File: src/rtl/pipeline_stall_ctrl.sv
// Stall/flush controller for the 5-stage RV32I pipeline: load-use stalls, redirect flushes,
// data-memory wait with timeout, and saturating stall/flush performance counters.
module pipeline_stall_ctrl #(
  parameter int TIMEOUT = 16,
  parameter int CNT_W   = 32
) (
  input  logic             clk,
  input  logic             rst_n,
  input  logic [4:0]       Rs1D,
  input  logic [4:0]       Rs2D,
  input  logic [4:0]       RdE,
  input  logic             ResultSrcE0,
  input  logic [1:0]       PCSrcE,
  input  logic             MemReqM,
  input  logic             MemAckM,
  input  logic             ClrCnt,
  output logic             StallF,
  output logic             StallD,
  output logic             StallE,
  output logic             StallM,
  output logic             FlushD,
  output logic             FlushE,
  output logic             FlushW,
  output logic             MemTimeout,
  output logic [CNT_W-1:0] StallCnt,
  output logic [CNT_W-1:0] FlushCnt
);

  typedef enum logic [1:0] {
    RUN      = 2'd0,
    MEM_WAIT = 2'd1,
    MEM_ERR  = 2'd2
  } state_t;

  localparam logic [7:0]       WAIT_LAST = 8'(TIMEOUT - 1);
  localparam logic [CNT_W-1:0] CNT_MAX   = {CNT_W{1'b1}};
  localparam logic [CNT_W-1:0] CNT_ONE   = CNT_W'(1);

  state_t           state_q, state_d;
  logic [7:0]       wait_cnt_q, wait_cnt_d;
  logic             mem_timeout_q, mem_timeout_d;
  logic [CNT_W-1:0] stall_cnt_q, stall_cnt_d;
  logic [CNT_W-1:0] flush_cnt_q, flush_cnt_d;

  logic memwait_s, lw_stall_s, redirect_s;
  logic stall_f_s, stall_d_s, stall_e_s, stall_m_s;
  logic flush_d_s, flush_e_s, flush_w_s;

  // State, wait counter, sticky timeout flag and performance counters.
  always_ff @(posedge clk or negedge rst_n) begin
    if (!rst_n) begin
      state_q       <= RUN;
      wait_cnt_q    <= 8'd0;
      mem_timeout_q <= 1'b0;
      stall_cnt_q   <= '0;
      flush_cnt_q   <= '0;
    end else begin
      state_q       <= state_d;
      wait_cnt_q    <= wait_cnt_d;
      mem_timeout_q <= mem_timeout_d;
      stall_cnt_q   <= stall_cnt_d;
      flush_cnt_q   <= flush_cnt_d;
    end
  end

  // Next-state: an ack always wins over the timeout check in the last wait cycle.
  always_comb begin
    state_d    = state_q;
    wait_cnt_d = wait_cnt_q;
    case (state_q)
      RUN: begin
        if (MemReqM && !MemAckM) begin
          state_d    = MEM_WAIT;
          wait_cnt_d = 8'd1;
        end else begin
          wait_cnt_d = 8'd0;
        end
      end
      MEM_WAIT: begin
        if (MemAckM) begin
          state_d    = RUN;
          wait_cnt_d = 8'd0;
        end else if (wait_cnt_q == WAIT_LAST) begin
          state_d = MEM_ERR;
        end else begin
          wait_cnt_d = wait_cnt_q + 8'd1;
        end
      end
      MEM_ERR: begin
        state_d = MEM_ERR;
      end
      default: begin
        state_d    = RUN;
        wait_cnt_d = 8'd0;
      end
    endcase
    mem_timeout_d = (state_d == MEM_ERR);
  end

  // Pipeline control; a memory wait freezes E so its redirect is re-evaluated on release.
  always_comb begin
    lw_stall_s = ResultSrcE0 && (RdE != 5'd0) && ((Rs1D == RdE) || (Rs2D == RdE));
    redirect_s = (PCSrcE != 2'd0);
    case (state_q)
      RUN:      memwait_s = MemReqM && !MemAckM;
      MEM_WAIT: memwait_s = !MemAckM;
      MEM_ERR:  memwait_s = 1'b1;
      default:  memwait_s = 1'b0;
    endcase
    if (!rst_n) begin
      {stall_f_s, stall_d_s, stall_e_s, stall_m_s} = 4'b0000;
      {flush_d_s, flush_e_s, flush_w_s}            = 3'b000;
    end else if (memwait_s) begin
      {stall_f_s, stall_d_s, stall_e_s, stall_m_s} = 4'b1111;
      {flush_d_s, flush_e_s, flush_w_s}            = 3'b001;
    end else begin
      stall_f_s = lw_stall_s;
      stall_d_s = lw_stall_s;
      stall_e_s = 1'b0;
      stall_m_s = 1'b0;
      flush_d_s = redirect_s;
      flush_e_s = lw_stall_s || redirect_s;
      flush_w_s = 1'b0;
    end
  end

  // Saturating counters; a clear beats a same-cycle increment.
  always_comb begin
    if (ClrCnt) begin
      stall_cnt_d = '0;
      flush_cnt_d = '0;
    end else begin
      stall_cnt_d = (stall_f_s && (stall_cnt_q != CNT_MAX)) ? stall_cnt_q + CNT_ONE : stall_cnt_q;
      flush_cnt_d = ((flush_d_s || flush_e_s) && (flush_cnt_q != CNT_MAX)) ? flush_cnt_q + CNT_ONE
                                                                           : flush_cnt_q;
    end
  end

  assign StallF     = stall_f_s;
  assign StallD     = stall_d_s;
  assign StallE     = stall_e_s;
  assign StallM     = stall_m_s;
  assign FlushD     = flush_d_s;
  assign FlushE     = flush_e_s;
  assign FlushW     = flush_w_s;
  assign MemTimeout = mem_timeout_q;
  assign StallCnt   = stall_cnt_q;
  assign FlushCnt   = flush_cnt_q;

endmodule

File: config.mk
export PLATFORM = ihp-sg13g2
export DESIGN_NAME = pipeline_stall_ctrl
export DESIGN_NICKNAME = d
export VERILOG_FILES = /design/src/rtl/pipeline_stall_ctrl.sv
export SDC_FILE = /design/constraint.sdc
export NUM_CORES = 1
export LEC_CHECK = 0
export BUFFER_PORTS_ARGS = -buffer_cell sg13g2_buf_4
export CORE_MARGIN = 35
export CORE_UTILIZATION = 35
export CTS_CLUSTER_SIZE = 7
export DETAILED_ROUTE_END_ITERATION = 8
export PLACE_DENSITY = 0.57
export SLEW_MARGIN = 30
export SYNTH_ARGS = -nofsm -noshare
export SYNTH_HDL_FRONTEND = slang
export SYNTH_SLANG_ARGS = --single-unit
export TNS_END_PERCENT = 5
File: constraint.sdc
create_clock -name clk -period 2.1 [get_ports clk]
set_clock_uncertainty 0.05 [all_clocks]
set_input_delay 0.315 -clock clk [delete_from_list [all_inputs] [get_ports clk]]
set_output_delay 0.315 -clock clk [all_outputs]
set_load 0.1 [all_outputs]
## Word-level counts from Yosys, hierarchy flattened

Cells that the tools add are included.

| storage, ports and cells | value |
|---|---|
| register bits | 75 |
| logic and storage cells | 54 |

| cells by class | value |
|---|---|
| $add $sub $neg | 3 |
| equality and inequality tests | 9 |
| multiplexer cells | 21 |
| bitwise operators | 1 |
| reductions and logical operators | 15 |

Operators with widths:

| cell | count |
|---|---|
| 2-to-1 mux 32 bit | 4 |
| adder 32 x 1 -> 32 bit, second input constant | 2 |
| != test 32 bit, second input constant | 2 |
| case mux 8 bit (3 select lines) | 1 |
| 2-to-1 mux 8 bit | 2 |
| == test 5 bit | 2 |
| 2-to-1 mux 1 bit | 9 |
| adder 8 x 1 -> 8 bit, second input constant | 1 |
| == test 8 x 4 -> 1 bit, second input constant | 1 |
| 2-to-1 mux 2 bit | 3 |
| case mux 2 bit (3 select lines) | 1 |
| nonzero test 2 bit | 3 |
| logical AND 1 bit | 5 |
| nonzero test 5 bit | 1 |
| == test 2 bit, second input constant | 2 |
| logical OR 1 bit | 3 |
| != test 3 bit, second input constant | 1 |
| case mux 1 bit (3 select lines) | 1 |
| == test 2 x 1 -> 1 bit, second input constant | 1 |
| zero test 2 bit | 1 |
| AND reduction 2 bit | 1 |
| zero test 1 bit | 1 |
| inverter 1 bit | 1 |

## Logic depth before layout (Yosys ltp)

Gate-level depths: netlist (run 1).

| logic depth | value |
|---|---|
| word-level depth | 10 |
| mapped depth | 10 |
| mapped depth without buffers | 8 |

## Worst setup path after synthesis (run 1)

No wires, ideal clock.

| timing | value |
|---|---|
| kind | reg-to-output |
| start point | register, netlist name MemTimeout |
| end point | output StallF |
| arrival | 1.975 ns |
| path slack | -0.240 ns |
| stages on the path, launching flop included | 9 |
| path buffers | 4 |
| cell sequence | dfrbpq_1 buf_8 mux2_1 nor2_2 nand2_2 o21ai_1 buf_2 buf_1 buf_1 |

RTL lines:

| what | RTL line | text |
|---|---|---|
| to (decl) | 17 | `output logic StallF,` |

==> results of run 1 <==
-- per-stage QoR --
| step | cells | util (%) | area [um^2] |
|---|---|---|---|
| global route | 631 | 45.6 | 10200 |
| floorplan | 507 | - | 8090 |
| finish | 631 | 45.6 | 10200 |
| CTS | 631 | 45.6 | 10200 |
| global placement | 608 | 42.1 | 9400 |
| detailed placement | 608 | 42.1 | 9400 |
-- critical path, cell delays in order, from the launching register on --
cell and delay [ns]:
dfrbpq_1 0.25, mux2_1 0.20, nor2_2 0.11, nand2_2 0.10
o21ai_1 0.15, buf_2 0.18, buf_4 0.18
-- state kept, by name, indices dropped and copies added, names as in the netlist --
signal,flops
StallCnt,32
FlushCnt,32
state_q,1
MemTimeout,1
wait_cnt_q,8
-- worst paths after layout --
check	endpoint	slack, ns	depth (start not counted)
hold reg to reg	FlushCnt[16]	0.25	2
setup reg to reg	FlushCnt[14]	0.30	6
min in group clk	state_q[0]	0.19	4
max in group asynchronous	FlushCnt[17]	0.81	5
setup / recovery	StallF	0.29	6
hold / removal	wait_cnt_q[0]	0.18	1
-- cells by family after synthesis --
logic type	synth area share (%)
multiplexers	6.73
AND/OR/NAND/NOR	29.3
XOR/XNOR	3.59
buffers and inverters	5.99
AO/OA/AOI/OAI	9.54
flip-flops	44.8
-- power by group --
part           switching [uW]  internal [uW]  total, uW
registers                6.99           1920       1920
logic                     141           70.3        212
clock network             486           1150       1630
total                     634           3130       3770
-- cells in the mapped netlist, types with 5 or more instances --
master / count / area, um^2
xnor2_1: 9 / 131
xor2_1: 11 / 160
nor3_1: 14 / 127
nand2_1: 14 / 102
buf_2: 7 / 63.5
mux2_1: 30 / 544
nand3_1: 39 / 354
and2_1: 12 / 109
o21ai_1: 26 / 236
nand2b_1: 12 / 109
or3_1: 5 / 63.5
a21o_1: 16 / 203
nor4_1: 13 / 142
and4_1: 11 / 160
nor2_1: 57 / 414
nor2b_1: 32 / 290
inv_1: 22 / 120
a21oi_1: 29 / 263
and3_1: 5 / 63.5
nand4_1: 19 / 207
buf_1: 21 / 152
dfrbpq_1: 74 / 3630
-- cell type report --
type	count	area (um^2)	share of cell area, %
multi-input combinational	375	3980	39.0
clock buffer	17	749	7.36
sequential	74	3630	35.6
timing repair buffer	136	1670	16.4
inverter	23	131	1.28
clock inverter	6	32.7	0.321
-- placed cells by master (no fill, tap or decap), types with 13 or more instances in the layout --
| master | Yosys | routed |
|---|---|---|
| inv_1 | 22 | 28 |
| nor2_1 | 57 | 57 |
| mux2_1 | 30 | 30 |
| buf_1 | 21 | 40 |
| nand2_1 | 14 | 14 |
| dfrbpq_1 | 74 | 74 |
| buf_16 | 0 | 16 |
| nand3_1 | 39 | 39 |
| o21ai_1 | 26 | 26 |
| a21oi_1 | 29 | 29 |
| a21o_1 | 16 | 16 |
| nor4_1 | 13 | 13 |
| buf_4 | 3 | 94 |
| nand4_1 | 19 | 19 |
| nor2b_1 | 32 | 32 |
| nor3_1 | 14 | 14 |
-- layer usage --
metal / routed length (um) / share of wire, %
Metal5: 2 / 0.011
Metal4: 133 / 0.73
Metal3: 8690 / 48
Metal2: 9370 / 51
==> results by group, run 1 <==
Floorplanning
  • Die Ht: 222 um
  • Die Wd: 222 um
  • I/O pin total: 95
  • # Taps: 0
  • Die ar.: 49300 um^2
  • Core Area: 22400 um^2
  • Row cnt: 39
  • Starting density of the core: 36.2%

Clock network
  • CTS Root Buffer Type: buf_8
  • CTS H-tree depth: 4
  • Clock Latency Late Sink: 0.29 ns
  • CTS tree: done
  • CTS Buf Count: 17
  • CTS sink cnt: 74
  • Setup Buffers After CTS: 0
  • Resized cells post-CTS: 0
  • Max clock buf depth: 2
  • Clock-pin slew on the worst setup and hold paths: 0.03 ns
  • Hold-fix buffers, CTS: 0

Power
  • Total chip power: 3770 uW
  • Max VDD drop: 33.5 mV
  • Power Density: 370 nW/um^2
  • Leak: 0.820 uW

Placed design
  • Final GP Congestion: 0.552
  • DP HPWL: 14.6 mm
  • Port bufs: 94
  • Pre-CTS setup slack: 0.214 ns

Run status
  • Status: finished with violations
  • Failing checks: max-fanout violations

Drt
  • Wire length per cell: 28.8 um
  • Routed Antenna Nets: 0
  • DR vias: 3870
  • Iter 0 DRT Violations: 145
  • Final wirelength: 18.2 mm
  • Via-per-instance ratio: 6.13
  • Residual DRC: 0
  • Initial DRT Pass Iterations: 4

STA
  • Max-fanout violation count: 1
  • Rel. slew slack: 81.9%
  • Pins Over Slew Limit: 0
  • Peak Freq: 0.552 GHz
  • Final Hold Viols: 0
  • RSZ-0062 raised after global routing: false
  • Final worst path period share: 86.3%
  • Slew @ Worst Pin: 0.454 ns
  • Minimum clock period after layout: 1.81 ns
  • Worst hold slack: 0.177 ns
  • Final TNS setup: 0 ns
  • Worst Setup Slack, final: 0.287 ns
  • Final Setup Violations: 0

Critical path
  • R2r startpoint: FlushCnt[1]
  • Worst path required time: 1.74 ns
  • Worst endpoint data arrival time: 1.45 ns
  • Critical Path Start: MemTimeout
  • Worst setup SP type: flip-flop
  • Critical path type: flip-flop to primary output
  • Critical path fanouts, max: 7
  • Crit. End Element: primary output

Yosys
  • Post-Syn Nets: 530
  • Synth unique cells: 35
  • Yosys reg bits: 74
  • Post-Syn Area per Cell: 15.9 um^2
  • Primary FF master, synth: dfrbpq_1
  • Synth Cell Area: 8080 um^2
  • Register area share after synthesis: 44.8%
  • Instance count of the mapped netlist: 507
  • Synth Warn #: 1

Job
  • Maxcap violations: 0

GRT
  • Metal4 Usage GRT: 0%
  • Final global-route overflow total: 0
  • Largest net degree at the start of global routing: 17
  • Metal3 GRT Util: 8.60%
  • First-pass GRT wire length: 27.7 mm
  • Busiest grt layer: Metal2
  • Grt Metal2 use: 11.6%
  • Vias in the first global route: 3990
  • Gr usage total: 4.98%
  • Initial antenna violation count: 0

Finish
  • Share of cells above drive strength 1: 19.3%
  • Layout area overhead: 26.0%
  • Antenna cell count: 0
  • Fillers: 1368
  • Nets: 650

Hold path
  • Worst Hold Class: input port to asynchronous set/reset pin
No activity file was read; power rests on OpenSTA's default activity.
==> run 2: changes to the inputs <==
BUFFER_PORTS_ARGS = -buffer_cell sg13g2_buf_2   (was -buffer_cell sg13g2_buf_4)
CELL_PAD_IN_SITES_DETAIL_PLACEMENT = 1   (was unset)
CELL_PAD_IN_SITES_GLOBAL_PLACEMENT = 2   (was unset)
PLACE_DENSITY = 0.81   (was 0.57)
clock period = 2.3 ns   (was 2.1 ns; I/O delays follow)
==> run 2 against run 1 <==
- the run still ends with max-fanout violations unresolved
- register-to-register slack improved by 0.16 ns
- non-clock buffer count decreased by 1
- die area unchanged
- clock-buffer cell count unchanged
- critical path depth increased by 1
- utilization decreased by 1.7 points
- worst hold slack got worse by 0.0012 ns
- combinational power decreased by 6%
- largest power group unchanged
==> results by group, run 2 (synthesis gave the netlist of run 1 again) <==
Clock network
  • Hold-fix buffers, CTS: 0 (unchanged)
  • Clock Latency Late Sink: 0.30 ns (was 0.29 ns)
  • Setup Buffers After CTS: 0 (unchanged)
  • Max clock buf depth: 2 (unchanged)
  • CTS Root Buffer Type: buf_8 (unchanged)
  • CTS H-tree depth: 4 (unchanged)
  • CTS Buf Count: 17 (unchanged)
  • CTS tree: done (unchanged)
  • Resized cells post-CTS: 0 (unchanged)
  • Clock-pin slew on the worst setup and hold paths: 0.03 ns (about the same)
  • CTS sink cnt: 74 (unchanged)

Critical path
  • Worst setup SP type: input port (was flip-flop)
  • Critical Path Start: RdE[0] (was MemTimeout)
  • Worst path required time: 1.90 ns (was 1.74 ns)
  • Critical path fanouts, max: 6 (was 7)
  • Worst endpoint data arrival time: 1.50 ns (was 1.45 ns)
  • R2r startpoint: FlushCnt[0] (was FlushCnt[1])
  • Critical path type: input port to primary output (was flip-flop to primary output)
  • Crit. End Element: primary output (unchanged)

Drt
  • Metal3 wire len: 8.76 mm (was 8.69 mm)
  • Via-per-instance ratio: 6.28 (was 6.13)
  • Residual DRC: 0 (unchanged)
  • Wire length on Metal2: 10.8 mm (was 9.37 mm)
  • Routed Antenna Nets: 0 (unchanged)
  • Iter 0 DRT Violations: 204 (was 145)
  • DR vias: 3956 (was 3870)
  • Final wirelength: 19.6 mm (was 18.2 mm)
  • Initial DRT Pass Iterations: 4 (unchanged)
  • DR WL Metal4: 92 um (was 133 um)
  • Wire length per cell: 31.2 um (was 28.8 um)

Finish
  • Commonest non-fill, non-tap cell in the layout: buf_2 (was buf_4)
  • Fillers: 1548 (was 1368)
  • Share of cells above drive strength 1: 19.8% (was 19.3%)
  • Nets: 649 (was 650)
  • Register Area: 3630 um^2 (unchanged)
  • Most frequent cells in the layout: 94 x buf_2, 74 x dfrbpq_1, 57 x nor2_1 (was 94 x buf_4, 74 x dfrbpq_1, 57 x nor2_1)
  • Antenna cell count: 0 (unchanged)
  • Layout area overhead: 21.3% (was 26.0%)
  • Core Util, Final: 43.9% (was 45.6%)
  • Multi-input gate area: 3980 um^2 (unchanged)

Floorplanning
  • Row cnt: 39 (unchanged)
  • I/O pin total: 95 (unchanged)
  • # Taps: 0 (unchanged)
  • Core Area: 22400 um^2 (unchanged)
  • Starting density of the core: 36.2% (unchanged)
  • Die ar.: 49300 um^2 (unchanged)
  • Die Ht: 222 um (unchanged)
  • Die Wd: 222 um (unchanged)

Power
  • Max VDD drop: 7.04 mV (was 33.5 mV)
  • Power Density: 352 nW/um^2 (was 370 nW/um^2)
  • Leak: 0.785 uW (was 0.820 uW)
  • Total chip power: 3450 uW (was 3770 uW)

STA
  • Peak Freq: 0.527 GHz
  • Minimum clock period after layout: 1.90 ns
  • Worst hold slack: 0.176 ns (was 0.177 ns)
  • Pins Over Slew Limit: 0 (unchanged)
  • Max-fanout violation count: 1 (unchanged)
  • Final TNS setup: 0 ns (unchanged)
  • Rel. slew slack: 74.1% (was 81.9%)
  • Final Setup Violations: 0 (unchanged)
  • Final Hold Viols: 0 (unchanged)
  • Slew @ Worst Pin: 0.650 ns (was 0.454 ns)
  • Final worst path period share: 82.5%
  • RSZ-0062 raised after global routing: false (unchanged)

GRT
  • Initial antenna violation count: 0 (unchanged)
  • First-pass GRT wire length: 29.5 mm (was 27.7 mm)
  • Final global-route overflow total: 0 (unchanged)
  • Gr usage total: 5.26% (was 4.98%)
  • Largest net degree at the start of global routing: 17 (unchanged)
  • Vias in the first global route: 4146 (was 3990)

Placed design
  • DP HPWL: 15.6 mm (was 14.6 mm)
  • Final GP Congestion: 0.545 (was 0.552)
  • Port bufs: 94 (unchanged)

Hold path
  • Worst Hold Class: input port to flip-flop (was input port to asynchronous set/reset pin)
  • Min-delay src: ClrCnt

Run status
  • Status: finished with violations (unchanged)
  • Failing checks: max-fanout violations (unchanged)

Job
  • Maxcap violations: 0 (unchanged)
-- run 2: cell types whose count changed in the layout (fill, tap and decap cells not counted), sizes merged --
| cell | change |
|---|---|
| buf | -1 |
-- run 2: path summary, 6_finish.rpt --
check | slack (ns) | end | depth (start not counted)
setup reg to reg | 0.46 | FlushCnt[14] | 6
min in group asynchronous | 0.25 | wait_cnt_q[1] | 1
hold / removal | 0.18 | StallCnt[19] | 2
setup / recovery | 0.40 | StallF | 7
max in group asynchronous | 0.94 | StallCnt[25] | 5
hold reg to reg | 0.26 | StallCnt[31] | 2
-- run 2: final cells by class --
cell class	instances	share of cell area, %
clock buffers	17	7.64
clock inverters	6	0.333
inverters	23	1.33
multi-input cells	375	40.5
flip-flops and latches	74	37.0
repair buffers	135	13.2
-- run 2: power breakdown --
group          internal [uW]  total (uW)  switching [uW]
sequential              1750        1760            7.54
combinational           66.0         199             133
clock                   1050        1500             449
total                   2860        3450             590
-- run 2: critical path, cell delays in order --
cell and delay, ns:
buf_2 0.08, xor2_1 0.11, nor3_1 0.20, a22oi_1 0.16, o21ai_1 0.33, buf_8 0.18, buf_16 0.09
-- run 2: stage by stage --
step,worst slack (ns),instances,area (um^2)
2_1_floorplan,0.0337,507,8090
3_3_place_gp,0.283,607,9030
3_5_place_dp,0.264,607,9030
4_1_cts,0.368,630,9810
5_1_grt,0.299,630,9810
6_report,0.402,630,9810
-- run 2: metal layers --
metal	part of all wire, %	global-route usage [%]
Metal4	0.47	0
Metal5	0	0
Metal2	55	13.1
Metal3	45	8.39
==> run 3: changes to the inputs <==
CORE_UTILIZATION = 33   (was 35)
PLACE_DENSITY = 0.8   (was 0.81)
clock period = 1.5 ns   (was 2.3 ns; I/O delays follow)
==> run 3 against run 2 <==
- the run ends with max-fanout violations, negative setup slack unresolved
- largest power group unchanged
- sequential power grew 53%
- critical path depth is the same
- clock power grew 59%
- final cell count grew 17%
- non-clock buffer count grew 95
- sequential share of layout area shrank 3.3 points
- sequential cell count is the same
==> results by group, run 3 (synthesis gave the netlist of run 1 again) <==
Critical path
  • Path depth of the worst reg2reg path: 7 (was 6)
  • Worst path required time: 1.22 ns (was 1.90 ns)
  • Worst endpoint data arrival time: 1.25 ns (was 1.50 ns)
  • Crit. End Element: primary output (unchanged)
  • Crit path cell chain: mux2_1 -> nor2_2 -> nand2b_2 -> o21ai_1 -> buf_8 -> buf_16 -> buf_16 (was buf_2 -> xor2_1 -> nor3_1 -> a22oi_1 -> o21ai_1 -> buf_8 -> buf_16)
  • Critical path fanouts, max: 4 (was 6)
  • Worst path slowest cell: dfrbpq_2 (was o21ai_1)
  • Worst setup SP type: flip-flop (was input port)
  • Critical path type: flip-flop to primary output (was input port to primary output)
  • Most frequent cell on the critical path: buf_16
  • Max incr delay on CP: 0.20 ns (was 0.33 ns)

STA
  • Slew @ Worst Pin: 0.268 ns (was 0.650 ns)
  • Peak Freq: 0.654 GHz
  • Pins Over Slew Limit: 0 (unchanged)
  • RSZ-0062 raised after global routing: true (was false)
  • Final worst path period share: 102%
  • Rel. slew slack: 89.3% (was 74.1%)
  • Worst Setup Slack, final: -0.0299 ns (was 0.402 ns)
  • Max-fanout violation count: 1 (unchanged)
  • Final Setup Violations: 2 (was 0)
  • Minimum clock period after layout: 1.53 ns
  • Final Hold Viols: 0 (unchanged)

Placed design
  • Port bufs: 94 (unchanged)
  • Pre-CTS setup slack: -0.185 ns (was 0.264 ns)
  • Post-DP Area: 9870 um^2 (was 9030 um^2)
  • DP HPWL: 17.1 mm (was 15.6 mm)
  • Final GP Congestion: 0.541 (was 0.545)

Floorplanning
  • Die ar.: 51300 um^2 (was 49300 um^2)
  • Starting density of the core: 34.2% (was 36.2%)
  • Die Wd: 227 um (was 222 um)
  • # Taps: 0 (unchanged)
  • Core Area: 23700 um^2 (was 22400 um^2)
  • Row cnt: 40 (was 39)
  • Die Ht: 227 um (was 222 um)
  • I/O pin total: 95 (unchanged)

GRT
  • Gr usage total: 5.39% (was 5.26%)
  • Initial antenna violation count: 0 (unchanged)
  • Final global-route overflow total: 0 (unchanged)
  • First-pass GRT wire length: 31.7 mm (was 29.5 mm)
  • Largest net degree at the start of global routing: 17 (unchanged)
  • Vias in the first global route: 4574 (was 4146)

Finish
  • Register Area: 3690 um^2 (was 3630 um^2)
  • Layout area overhead: 35.6% (was 21.3%)
  • Share of cells above drive strength 1: 26.8% (was 19.8%)
  • Most frequent cells in the layout: 118 x buf_1, 104 x buf_2, 55 x nor2_1 (was 94 x buf_2, 74 x dfrbpq_1, 57 x nor2_1)
  • Multi-input gate area: 4060 um^2 (was 3980 um^2)
  • Antenna cell count: 0 (unchanged)
  • Finished Cell Area: 11000 um^2 (was 9810 um^2)
  • Fillers: 1625 (was 1548)
  • Commonest non-fill, non-tap cell in the layout: buf_1 (was buf_2)
  • Nets: 744 (was 649)

Drt
  • Via-per-instance ratio: 5.85 (was 6.28)
  • DR vias: 4296 (was 3956)
  • Final wirelength: 21.1 mm (was 19.6 mm)
  • Residual DRC: 0 (unchanged)
  • Iter 0 DRT Violations: 209 (was 204)
  • Routed Antenna Nets: 0 (unchanged)
  • Initial DRT Pass Iterations: 4 (unchanged)
  • Wire length per cell: 28.7 um (was 31.2 um)

Clock network
  • CTS sink cnt: 74 (unchanged)
  • CTS Root Buffer Type: buf_8 (unchanged)
  • Clock-pin slew on the worst setup and hold paths: 0.03 ns (about the same)
  • CTS tree: done (unchanged)
  • Hold-fix buffers, CTS: 0 (unchanged)
  • Clock Latency Late Sink: 0.30 ns (about the same)
  • Max clock buf depth: 2 (unchanged)
  • CTS Buf Count: 17 (unchanged)
  • CTS H-tree depth: 4 (unchanged)

Power
  • Total chip power: 5470 uW (was 3450 uW)
  • Max VDD drop: 7.08 mV (was 7.04 mV)
  • Leak: 0.803 uW (was 0.785 uW)
  • Power Density: 499 nW/um^2 (was 352 nW/um^2)

Run status
  • Failing checks: max-fanout violations, negative setup slack (was max-fanout violations)
  • Status: finished with violations (unchanged)

Job
  • Maxcap violations: 0 (unchanged)

Hold path
  • Worst hold path depth: 4 (was 2)
  • Worst Hold Class: input port to flip-flop (unchanged)
run 3: cell type report:
class                           count  area share [%]
Clock buffer                       26            7.43
Inverter                           23            1.26
Timing Repair Buffer              230            20.3
Sequential cell                    74            33.7
Clock inverter                      6           0.298
Multi-Input combinational cell    375            37.0
run 3: metrics by stage:
| stage | hold WS [ns] | utilization [%] | instances | TNS [ns] |
|---|---|---|---|---|
| finish | 0.0940 | 46.3 | 734 | -0.0356 |
| CTS | 0.0827 | 45.7 | 728 | -0.451 |
| global route | 0.0815 | 46.3 | 734 | -1.66 |
| detailed placement | 0.259 | 41.7 | 694 | -5.58 |
| global placement | 0.242 | 41.7 | 694 | -2.06 |
| floorplan | 0.227 | - | 507 | -6.67 |
run 3: worst paths after layout:
path | start | end | slack [ns]
worst max-delay path | MemTimeout | FlushE | -0.03
worst min-delay path | MemAckM | state_q[0] | 0.09
worst max register to register | StallCnt[2] | StallCnt[23] | -0.01
worst min register to register | wait_cnt_q[3] | wait_cnt_q[3] | 0.27
max in group asynchronous | rst_n | StallCnt[30] | 0.42
min in group asynchronous | rst_n | state_q[0] | 0.25
run 3: repair_timing:
item	4_1_cts	5_1_grt
setup endpoints to repair	34	58
hold endpoints to repair	0	0
gates resized for setup	10	16
setup buffers	2	6
pin swaps	7	16
run 3: where the power goes:
part / internal, uW / switching (uW)
clock network: 1670 / 710
registers: 2690 / 4.85
logic: 161 / 232
run 3: per-layer routing:
metal / vias to the layer above / track usage, % / wire length [um]
Metal5: - / 0 / 0
Metal4: 0 / 0 / 147
Metal3: 30 / 8.72 / 9320
Metal2: 1987 / 13.3 / 11600
Metal1: 2279 / - / -
run 3: worst max-delay path, delay by kind of cell, from the launching register on:
kind                   cells  cell delay, ns
muxes                      1            0.17
buffers and inverters      3            0.27
and+or+nand+nor            2            0.22
DFF                        1            0.20
AOI/OAI and AO/OA          1            0.10
